### config.mk
export PLATFORM = ihp-sg13g2
export DESIGN_NAME = pipe_stage_skid
export DESIGN_NICKNAME = d
export VERILOG_FILES = /design/src/rtl/pipe_stage_skid.sv
export SDC_FILE = /design/constraint.sdc
export NUM_CORES = 1
export LEC_CHECK = 0
export ABC_AREA = 1
export BUFFER_PORTS_ARGS = -buffer_cell sg13g2_buf_2
export CORE_ASPECT_RATIO = 1.4
export CORE_MARGIN = 18
export CORE_UTILIZATION = 49
export DETAILED_ROUTE_END_ITERATION = 12
export PLACE_DENSITY = 0.78
export SYNTH_ARGS = -nofsm -noshare
export SYNTH_HDL_FRONTEND = slang
export SYNTH_SLANG_ARGS = --single-unit
### constraint.sdc
create_clock -name clk -period 2.25 [get_ports clk]
set_input_delay 0.5625 -clock clk [delete_from_list [all_inputs] [get_ports clk]]
set_output_delay 0.5625 -clock clk [all_outputs]
set_load 0.1 [all_outputs]
### src/rtl/pipe_stage_skid.sv
// Pipeline stage register with valid/ready handshake and a one-entry skid.
// Ports: clk, rst (async high), flush_i, cnt_clr_i, in_* (upstream),
//        out_* (downstream), occupancy_o, stall_cnt_o.
module pipe_stage_skid #(
   parameter int DATA_W = 32,
   parameter int CNT_W  = 16
) (
   input  logic              clk,
   input  logic              rst,
   input  logic              flush_i,
   input  logic              cnt_clr_i,
   input  logic              in_valid_i,
   output logic              in_ready_o,
   input  logic [DATA_W-1:0] in_data_i,
   output logic              out_valid_o,
   input  logic              out_ready_i,
   output logic [DATA_W-1:0] out_data_o,
   output logic [1:0]        occupancy_o,
   output logic [CNT_W-1:0]  stall_cnt_o
);

   localparam logic [CNT_W-1:0] CNT_MAX = {CNT_W{1'b1}};

   logic              main_v, skid_v;
   logic [DATA_W-1:0] main_d, skid_d;
   logic              main_v_n, skid_v_n;
   logic [DATA_W-1:0] main_d_n, skid_d_n;
   logic              accept, consume;
   logic [CNT_W-1:0]  cnt;

   // ready only looks at the skid register, keeping out_ready_i off
   // the upstream ready path
   assign in_ready_o = !skid_v;
   assign accept     = in_valid_i && !skid_v;
   assign consume    = main_v && out_ready_i;

   always_comb begin
      main_v_n = main_v;
      main_d_n = main_d;
      skid_v_n = skid_v;
      skid_d_n = skid_d;
      unique case (1'b1)
         flush_i: begin
            main_v_n = 1'b0;
            main_d_n = '0;
            skid_v_n = 1'b0;
            skid_d_n = '0;
         end
         (!flush_i && !main_v): begin
            if (accept) begin
               main_v_n = 1'b1;
               main_d_n = in_data_i;
            end
         end
         (!flush_i && consume && skid_v): begin
            main_d_n = skid_d;
            skid_v_n = 1'b0;
            skid_d_n = '0;
         end
         (!flush_i && consume && !skid_v): begin
            if (accept) begin
               main_d_n = in_data_i;
            end else begin
               main_v_n = 1'b0;
               main_d_n = '0;
            end
         end
         (!flush_i && main_v && !out_ready_i): begin
            if (accept) begin
               skid_v_n = 1'b1;
               skid_d_n = in_data_i;
            end
         end
         default: ;
      endcase
   end

   always_ff @(posedge clk or posedge rst) begin
      if (rst) begin
         main_v <= 1'b0;
         main_d <= '0;
         skid_v <= 1'b0;
         skid_d <= '0;
      end else begin
         main_v <= main_v_n;
         main_d <= main_d_n;
         skid_v <= skid_v_n;
         skid_d <= skid_d_n;
      end
   end

   always_ff @(posedge clk or posedge rst) begin
      if (rst) begin
         cnt <= '0;
      end else if (cnt_clr_i) begin
         cnt <= '0;
      end else if (main_v && !out_ready_i && cnt != CNT_MAX) begin
         cnt <= cnt + 1'b1;
      end
   end

   assign out_valid_o = main_v;
   assign out_data_o  = main_d;
   assign occupancy_o = {1'b0, main_v} + {1'b0, skid_v};
   assign stall_cnt_o = cnt;

endmodule
==> report_table.html, run 1 <==
<table>
<tr><th>Metric</th><th>Value</th></tr>
<tr><th colspan="2">Outcome</th></tr>
<tr><td>Status</td><td>finished with violations</td></tr>
<tr><td>Violations in the final reports</td><td>max-fanout violations</td></tr>
<tr><th colspan="2">Final layout</th></tr>
<tr><td>Register area</td><td>0.004017 mm2</td></tr>
<tr><td>Antenna diodes</td><td>0</td></tr>
<tr><td>Growth of design area from synthesis to finish</td><td>21.55%</td></tr>
<tr><td>Fraction of layout instances using a drive strength above 1</td><td>19.79%</td></tr>
<tr><td>Final standard cell count with taps included and fillers excluded</td><td>581</td></tr>
<tr><td>Filler cell count in the final layout</td><td>723</td></tr>
<tr><td>Final layout net count</td><td>607</td></tr>
<tr><td>Multi-input logic area</td><td>0.002341 mm2</td></tr>
<tr><th colspan="2">Critical path</th></tr>
<tr><td>Worst reg2reg path startpoint</td><td>stall_cnt_o[0]$_DFFE_PP0P_</td></tr>
<tr><td>Reg2reg setup slack</td><td>0.25 ns</td></tr>
<tr><td>Crit Path Category</td><td>reg -&gt; reg</td></tr>
<tr><td>Peak fanout along the critical path</td><td>8</td></tr>
<tr><td>Required time at the endpoint of the critical path</td><td>2.47 ns</td></tr>
<tr><td>WP data arrival</td><td>2.22 ns</td></tr>
<tr><td>Setup crit start kind</td><td>register</td></tr>
<tr><td>Critical path capture point type</td><td>register</td></tr>
<tr><td>Worst Reg2Reg Path Length in Cells</td><td>13</td></tr>
<tr><td>Reg-to-Reg End</td><td>stall_cnt_o[2]$_DFFE_PP0P_</td></tr>
<tr><th colspan="2">Detailed routing</th></tr>
<tr><td>DRC violations left</td><td>0</td></tr>
<tr><td>Wirelength per Cell</td><td>24.29 um</td></tr>
<tr><td>Post-Route WL</td><td>14110 um</td></tr>
<tr><td>Total vias in the final route</td><td>3391</td></tr>
<tr><td>Metal3 wire len</td><td>5621 um</td></tr>
<tr><td>Starting DRC count in detailed routing</td><td>231</td></tr>
<tr><td>Routed length on Metal2</td><td>7947 um</td></tr>
<tr><td>Sum of Metal4 wire segment lengths after detailed routing</td><td>542 um</td></tr>
<tr><td>Total iterations of the first detailed-routing run</td><td>5</td></tr>
<tr><td>Via-to-Cell Ratio</td><td>5.836</td></tr>
<tr><td>Uppermost signal routing layer after detailed routing</td><td>Metal4</td></tr>
<tr><td>Antenna-violating nets left</td><td>0</td></tr>
<tr><th colspan="2">Synthesis</th></tr>
<tr><td>Syn avg cell area</td><td>15.81 um2</td></tr>
<tr><td>Number of synthesized register bits</td><td>82</td></tr>
<tr><td>Portion of netlist area occupied by mux cells</td><td>0%</td></tr>
<tr><td>Area leader, netlist</td><td>dfrbpq_1</td></tr>
<tr><td>Complex-gate fraction of the synthesized area</td><td>14.54%</td></tr>
<tr><td>Synth cell types</td><td>20</td></tr>
<tr><td>Simple-Gate Fraction of Synth Area</td><td>19.43%</td></tr>
<tr><td>Net count after synthesis</td><td>471</td></tr>
<tr><td>Leading cell types by total area after synthesis</td><td>dfrbpq_1, nand2_1, o21ai_1</td></tr>
<tr><td>Xor/xnor share of the synthesized area</td><td>0.2121%</td></tr>
<tr><td>Synth Instances</td><td>433</td></tr>
<tr><td>Main combinational cell family by area after synthesis</td><td>simple AND/OR/NAND/NOR gates</td></tr>
<tr><td>Yosys Warn Count</td><td>1</td></tr>
<tr><td>Sequential-to-total area share from yosys stat</td><td>58.69%</td></tr>
<tr><td>Share of Yosys cell area claimed by the top area cell type</td><td>58.69%</td></tr>
<tr><td>Syn Std Cell Area</td><td>0.006846 mm2</td></tr>
<tr><th colspan="2">Clock network</th></tr>
<tr><td>Clock latency on the worst-skew pair</td><td>0.34 ns</td></tr>
<tr><td>CTS H-tree lvls</td><td>4</td></tr>
<tr><td>Root Driver</td><td>buf_4</td></tr>
<tr><td>Inserted Clock Buffers</td><td>17</td></tr>
<tr><td>Post-CTS Hold Fix Bufs</td><td>0</td></tr>
<tr><td>Clock tree from TritonCTS</td><td>done</td></tr>
<tr><td>Clock sink count</td><td>82</td></tr>
<tr><td>Clock slew at reported path FFs</td><td>0.04 ns</td></tr>
<tr><td>Worst-case clock buffer depth</td><td>2</td></tr>
<tr><th colspan="2">Power and ir drop</th></tr>
<tr><td>Power density of the placed cells</td><td>491.2 mW/mm2</td></tr>
<tr><td>Comb pwr share</td><td>21.0%</td></tr>
<tr><td>Power spent charging and discharging nets</td><td>1144 uW</td></tr>
<tr><td>Int Power</td><td>2943 uW</td></tr>
<tr><td>Peak supply drop</td><td>5.342 mV</td></tr>
<tr><td>Sequential group share of total power</td><td>55.9%</td></tr>
<tr><td>Proportion of total power due to net switching</td><td>27.98%</td></tr>
<tr><td>Fraction of power consumed by the clock network</td><td>23.2%</td></tr>
<tr><td>Static leakage power</td><td>0.3686 uW</td></tr>
<tr><th colspan="2">Worst hold path</th></tr>
<tr><td>Origin of the worst min-delay path</td><td>out_data_o[7]$_DFFE_PP0P_</td></tr>
<tr><td>Hold WC Path Type</td><td>reg -&gt; reg</td></tr>
<tr><td>Worst hold path stage count</td><td>2</td></tr>
<tr><td>Destination of the worst hold path</td><td>out_data_o[7]$_DFFE_PP0P_</td></tr>
<tr><th colspan="2">STA</th></tr>
<tr><td>Hold slack</td><td>0.2866 ns</td></tr>
<tr><td>Worst path setup slack after routing</td><td>0.2491 ns</td></tr>
<tr><td>Final Skew</td><td>0.003112 ns</td></tr>
<tr><td>Final Hold Violating Endpoints</td><td>0</td></tr>
<tr><td>Worst-Margin Slew</td><td>0.3257 ns</td></tr>
<tr><td>Sum of negative setup slack</td><td>0 ns</td></tr>
<tr><td>Remaining max-slew budget at the tightest pin</td><td>87.01%</td></tr>
<tr><td>Number of max-slew violations in the final report</td><td>0</td></tr>
<tr><td>Min cycle time layout</td><td>2.001 ns</td></tr>
<tr><td>Final clock period utilization by the worst path</td><td>88.93%</td></tr>
<tr><td>Final setup fails</td><td>0</td></tr>
<tr><td>Fmax achieved</td><td>499.8 MHz</td></tr>
<tr><td>Max-fanout violation count</td><td>1</td></tr>
<tr><td>Unrepaired setup endpoints after global routing</td><td>false</td></tr>
<tr><th colspan="2">Floorplanning</th></tr>
<tr><td>Area enclosed by the die boundary</td><td>0.02390 mm2</td></tr>
<tr><td>Tapcells inserted</td><td>0</td></tr>
<tr><td>Die width</td><td>135.9 um</td></tr>
<tr><td>Core region area</td><td>0.01352 mm2</td></tr>
<tr><td>Count of standard-cell rows</td><td>36</td></tr>
<tr><td>Initial standard-cell utilization of the core</td><td>50.63%</td></tr>
<tr><td>Vert. Die Dim</td><td>175.9 um</td></tr>
<tr><td>Ports placed on the boundary</td><td>90</td></tr>
<tr><th colspan="2">Global routing</th></tr>
<tr><td>Total routing usage reported by global routing</td><td>8.362%</td></tr>
<tr><td>Global route total overflow</td><td>0</td></tr>
<tr><td>Number of global-route vias before repair</td><td>3403</td></tr>
<tr><td>Global-route wire length before repair</td><td>22220 um</td></tr>
<tr><td>Maximum number of pins on one net before global-route repair</td><td>17</td></tr>
<tr><td>Antenna violations before repair</td><td>0</td></tr>
<tr><th colspan="2">Place</th></tr>
<tr><td>Post-placement cell count</td><td>547</td></tr>
<tr><td>Final HPWL from detailed placement</td><td>10930 um</td></tr>
<tr><td>Final RePlAce weighted congestion</td><td>0.4882</td></tr>
<tr><td>Number of buffers added on ports</td><td>89</td></tr>
<tr><td>Placement-stage worst setup slack</td><td>0.2110 ns</td></tr>
<tr><th colspan="2">Run</th></tr>
<tr><td>Count of maximum capacitance violations</td><td>0</td></tr>
</table>
-- placed cells by master, fill, tap and decap left out --
master and n:
and3_1 1, nand3_1 18, nor4_1 1, nand2_1 104, inv_1 70, a21oi_1 3
nor2b_1 2, a21o_1 1, xor2_1 1, buf_1 49, buf_2 92, nor3_2 3
nand2_2 3, nor2_1 19, a22oi_1 32, dfrbpq_1 82, o21ai_1 67, buf_4 1
buf_8 16, nand4_1 3, nor3_1 13
-- power groups by stage --
stage | registers (uW) | clock network, uW | logic, uW
6_report | 2280 | 946 | 858
2_1_floorplan | 2680 | 0 | 255
5_1_grt | 2300 | 1030 | 912
3_5_place_dp | 2300 | 0 | 860
3_3_place_gp | 2300 | 0 | 847
4_1_cts | 2280 | 963 | 862
-- cell families after synthesis --
logic type                after synthesis
AOI/OAI and AO/OA                     103
xor gates and xnor gates                1
buffers and inverters                  80
and+or+nand+nor                       167
DFF                                    82
-- area by class of cell --
class | count | area share (%)
sequential | 82 | 48.28
multi-input combinational | 271 | 28.13
timing repair buffer | 141 | 14.30
clock buffer | 17 | 4.710
inverter | 56 | 3.663
clock inverter | 14 | 0.9158
-- timing repair --
action | in CTS | in global routing
setup buffers | 0 | 3
endpoints found under the setup margin | 0 | 8
resized for setup | 0 | 1
-- how the worst max path moves through the flow --
stage / start / end / slack, ns / depth (start not counted)
final: stall_cnt_o[0]$_DFFE_PP0P_ / stall_cnt_o[2]$_DFFE_PP0P_ / 0.25 / 13
after detailed placement: stall_cnt_o[1]$_DFFE_PP0P_ / stall_cnt_o[2]$_DFFE_PP0P_ / 0.21 / 12
after global routing: stall_cnt_o[1]$_DFFE_PP0P_ / stall_cnt_o[2]$_DFFE_PP0P_ / 0.02 / 13
after floorplan: rst / out_data_o[0]$_DFFE_PP0P_ / 0.06 / 1
after CTS: stall_cnt_o[1]$_DFFE_PP0P_ / stall_cnt_o[2]$_DFFE_PP0P_ / 0.19 / 12
after global placement: stall_cnt_o[0]$_DFFE_PP0P_ / stall_cnt_o[1]$_DFFE_PP0P_ / 0.33 / 12
-- sequential cells by signal, indices dropped and copies added (netlist names) --
signal,cells
out_data_o,32
skid_d,32
stall_cnt_o,16
out_valid_o,1
skid_v,1
-- layer usage --
metal | vias to the layer above | global-route usage, %
Metal1 | 1778 | -
Metal2 | 1514 | 22.61
Metal3 | 99 | 11.89
Metal4 | 0 | 0
Metal5 | - | 0
-- synthesized netlist by cell type --
cell	number
nor4_1	1
a22oi_1	32
nand4_1	3
nor2b_1	2
buf_2	1
buf_4	1
nand2_2	3
o21ai_1	67
nor3_1	13
a21o_1	1
dfrbpq_1	82
inv_1	56
nand2_1	104
and3_1	1
nand3_1	18
xor2_1	1
a21oi_1	3
nor3_2	3
nor2_1	19
buf_1	22
-- critical path, cell delays in order, from the launching register on --
cell      delay, ns
dfrbpq_1       0.24
nand2_2        0.10
nor3_2         0.14
nand4_1        0.22
nor3_2         0.17
nand4_1        0.14
buf_2          0.12
nor3_2         0.11
nand3_1        0.14
nand2_2        0.06
buf_1          0.15
buf_2          0.16
nand3_1        0.09
nand2_1        0.05
-- metrics by stage --
step / utilization (%) / total power, uW / instance area, um2
finish: 61.54 / 4088 / 8321
global route: 61.54 / 4236 / 8321
CTS: 61.35 / 4108 / 8295
detailed placement: 57.89 / 3162 / 7827
global placement: 57.89 / 3143 / 7827
floorplan: - / 2937 / 6846
No activity file was read; power rests on OpenSTA's default activity.
==> run 2, diff against run 1 <==
--- a/config.mk
+++ b/config.mk
@@ -11,7 +11,7 @@
 export CORE_MARGIN = 18
 export CORE_UTILIZATION = 49
 export DETAILED_ROUTE_END_ITERATION = 12
-export PLACE_DENSITY = 0.78
+export PLACE_DENSITY_LB_ADDON = 0.3
 export SYNTH_ARGS = -nofsm -noshare
 export SYNTH_HDL_FRONTEND = slang
 export SYNTH_SLANG_ARGS = --single-unit
==> report_table.html, run 2 (synthesis gave the netlist of run 1 again) <==
<table>
<tr><th>Metric</th><th>Value</th></tr>
<tr><th colspan="2">Outcome</th></tr>
<tr><td>Status</td><td>finished with violations</td></tr>
<tr><td>Violations in the final reports</td><td>max-fanout violations</td></tr>
<tr><th colspan="2">STA</th></tr>
<tr><td>Max-fanout violation count</td><td>1</td></tr>
<tr><td>Fmax achieved</td><td>514.2 MHz</td></tr>
<tr><td>Min cycle time layout</td><td>1.945 ns</td></tr>
<tr><td>Worst-Margin Slew</td><td>0.2876 ns</td></tr>
<tr><td>Remaining max-slew budget at the tightest pin</td><td>88.53%</td></tr>
<tr><td>Final clock period utilization by the worst path</td><td>86.44%</td></tr>
<tr><td>Sum of negative setup slack</td><td>0 ns</td></tr>
<tr><td>Unrepaired setup endpoints after global routing</td><td>false</td></tr>
<tr><td>Final setup fails</td><td>0</td></tr>
<tr><td>Number of max-slew violations in the final report</td><td>0</td></tr>
<tr><td>Final Hold Violating Endpoints</td><td>0</td></tr>
<tr><td>Final Skew</td><td>0.004283 ns</td></tr>
<tr><th colspan="2">Worst hold path</th></tr>
<tr><td>Hold WC Path Type</td><td>reg -&gt; reg</td></tr>
<tr><th colspan="2">Clock network</th></tr>
<tr><td>Inserted Clock Buffers</td><td>17</td></tr>
<tr><td># Post-CTS Setup Buffers</td><td>0</td></tr>
<tr><td>Post-CTS Hold Fix Bufs</td><td>0</td></tr>
<tr><td>Clock sink count</td><td>82</td></tr>
<tr><td>Clock tree from TritonCTS</td><td>done</td></tr>
<tr><td>CTS H-tree lvls</td><td>4</td></tr>
<tr><td>Clock slew at reported path FFs</td><td>0.04 ns</td></tr>
<tr><td>Worst-case clock buffer depth</td><td>2</td></tr>
<tr><td>Root Driver</td><td>buf_4</td></tr>
<tr><td>Post-cts sizing count</td><td>0</td></tr>
<tr><td>Clock latency on the worst-skew pair</td><td>0.34 ns</td></tr>
<tr><th colspan="2">Critical path</th></tr>
<tr><td>Required time at the endpoint of the critical path</td><td>2.48 ns</td></tr>
<tr><td>Peak fanout along the critical path</td><td>8</td></tr>
<tr><td>WP data arrival</td><td>2.17 ns</td></tr>
<tr><td>Critical path capture point type</td><td>register</td></tr>
<tr><td>Setup crit start kind</td><td>register</td></tr>
<tr><td>Crit Path Category</td><td>reg -&gt; reg</td></tr>
<tr><th colspan="2">Global routing</th></tr>
<tr><td>Antenna violations before repair</td><td>0</td></tr>
<tr><td>Total routing usage reported by global routing</td><td>8.238%</td></tr>
<tr><td>Number of global-route vias before repair</td><td>3450</td></tr>
<tr><td>Global-route wire length before repair</td><td>22100 um</td></tr>
<tr><td>Global route total overflow</td><td>0</td></tr>
<tr><td>Maximum number of pins on one net before global-route repair</td><td>17</td></tr>
<tr><th colspan="2">Detailed routing</th></tr>
<tr><td>Post-Route WL</td><td>13770 um</td></tr>
<tr><td>Total iterations of the first detailed-routing run</td><td>4</td></tr>
<tr><td>Metal3 wire len</td><td>5686 um</td></tr>
<tr><td>Via-to-Cell Ratio</td><td>5.720</td></tr>
<tr><td>Wirelength per Cell</td><td>23.81 um</td></tr>
<tr><td>DRC violations left</td><td>0</td></tr>
<tr><td>Sum of Metal4 wire segment lengths after detailed routing</td><td>198 um</td></tr>
<tr><td>Total vias in the final route</td><td>3306</td></tr>
<tr><td>Routed length on Metal2</td><td>7880 um</td></tr>
<tr><td>Antenna-violating nets left</td><td>0</td></tr>
<tr><td>Starting DRC count in detailed routing</td><td>186</td></tr>
<tr><th colspan="2">Power and ir drop</th></tr>
<tr><td>Proportion of total power due to net switching</td><td>27.90%</td></tr>
<tr><td>Int Power</td><td>2946 uW</td></tr>
<tr><td>Sequential group share of total power</td><td>55.8%</td></tr>
<tr><td>Power spent charging and discharging nets</td><td>1140 uW</td></tr>
<tr><td>Comb pwr share</td><td>21.0%</td></tr>
<tr><td>Fraction of power consumed by the clock network</td><td>23.2%</td></tr>
<tr><td>Peak supply drop</td><td>4.508 mV</td></tr>
<tr><td>Power density of the placed cells</td><td>492.1 mW/mm2</td></tr>
<tr><td>Static leakage power</td><td>0.3674 uW</td></tr>
<tr><th colspan="2">Floorplanning</th></tr>
<tr><td>Initial standard-cell utilization of the core</td><td>50.63%</td></tr>
<tr><td>Area enclosed by the die boundary</td><td>0.02390 mm2</td></tr>
<tr><td>Core region area</td><td>0.01352 mm2</td></tr>
<tr><td>Die width</td><td>135.9 um</td></tr>
<tr><td>Vert. Die Dim</td><td>175.9 um</td></tr>
<tr><td>Count of standard-cell rows</td><td>36</td></tr>
<tr><td>Tapcells inserted</td><td>0</td></tr>
<tr><td>Ports placed on the boundary</td><td>90</td></tr>
<tr><th colspan="2">Final layout</th></tr>
<tr><td>Final layout net count</td><td>604</td></tr>
<tr><td>Most frequent cells in the layout</td><td>nand2_1, buf_2, dfrbpq_1</td></tr>
<tr><td>Fraction of layout instances using a drive strength above 1</td><td>20.42%</td></tr>
<tr><td>Antenna diodes</td><td>0</td></tr>
<tr><td>Growth of design area from synthesis to finish</td><td>21.31%</td></tr>
<tr><td>Final standard cell count with taps included and fillers excluded</td><td>578</td></tr>
<tr><td>Most frequent standard cell in the layout excluding fill and tap cells</td><td>nand2_1</td></tr>
<tr><th colspan="2">Run</th></tr>
<tr><td>Count of maximum capacitance violations</td><td>0</td></tr>
<tr><th colspan="2">Place</th></tr>
<tr><td>Final RePlAce weighted congestion</td><td>0.4872</td></tr>
<tr><td>Final HPWL from detailed placement</td><td>10730 um</td></tr>
<tr><td>Post-placement cell count</td><td>547</td></tr>
<tr><td>Number of buffers added on ports</td><td>89</td></tr>
</table>
==> run 2: changes by cell type in the layout (fill, tap and decap cells not counted) <==
cell and change:
buf_1 -6, buf_2 +3
==> run 2: area by class of cell <==
class	instances	area, um2
Sequential cell	82	4017
Fill cell	724	5216
Clock inverter	14	76.20
Clock buffer	17	391.9
Timing Repair Buffer	138	1174
Inverter	56	304.8
Multi-Input combinational cell	271	2341
==> run 2: worst paths after layout <==
check	from	endpoint	slack, ns	cells after the start
max	stall_cnt_o[1]$_DFFE_PP0P_	stall_cnt_o[1]$_DFFE_PP0P_	0.31	12
min	out_data_o[8]$_DFFE_PP0P_	out_data_o[8]$_DFFE_PP0P_	0.29	2
max reg2reg	stall_cnt_o[1]$_DFFE_PP0P_	stall_cnt_o[1]$_DFFE_PP0P_	0.31	12
min reg2reg	out_data_o[8]$_DFFE_PP0P_	out_data_o[8]$_DFFE_PP0P_	0.29	2
max in group asynchronous	rst	out_data_o[5]$_DFFE_PP0P_	1.19	5
min in group asynchronous	rst	out_data_o[11]$_DFFE_PP0P_	0.52	2
==> run 2: power by group through the flow <==
| stage | logic [uW] | registers [uW] | clock network [uW] |
|---|---|---|---|
| 2_1_floorplan | 255 | 2680 | 0 |
| 3_3_place_gp | 856 | 2300 | 0 |
| 3_5_place_dp | 864 | 2300 | 0 |
| 4_1_cts | 868 | 2280 | 969 |
| 5_1_grt | 916 | 2290 | 1030 |
| 6_report | 860 | 2280 | 947 |
==> run 2: routing by layer <==
layer | vias to the layer above | part of all wire (%) | global-route usage [%]
Metal5 | - | 0 | 0
Metal4 | 0 | 1.4 | 0.1148
Metal3 | 50 | 41 | 12.14
Metal2 | 1478 | 57 | 21.63
Metal1 | 1778 | - | -
==> run 2: metrics by stage <==
stage	instance area (um2)	setup slack [ns]	hold WS [ns]	power [uW]	utilization [%]
final	8305	0.3052	0.2887	4087	61.42
after global routing	8305	0.07755	0.3047	4243	61.42
after CTS	8305	0.3136	0.2922	4119	61.42
after detailed placement	7836	0.3199	0.2800	3165	57.96
after global placement	7836	0.3710	0.2777	3152	57.96
after floorplan	6846	0.05833	0.2774	2937	-
==> run 2: critical path, cell delays in order, from the launching register on <==
cell and delay (ns):
dfrbpq_1 0.23, nand2_2 0.09, nor3_2 0.13, nand4_1 0.21, nor3_2 0.16, nand4_1 0.24, nor3_2 0.15, nand3_1 0.14
nand2_2 0.07, nand2_2 0.11, buf_1 0.17, nand2_1 0.06, nand2_1 0.05
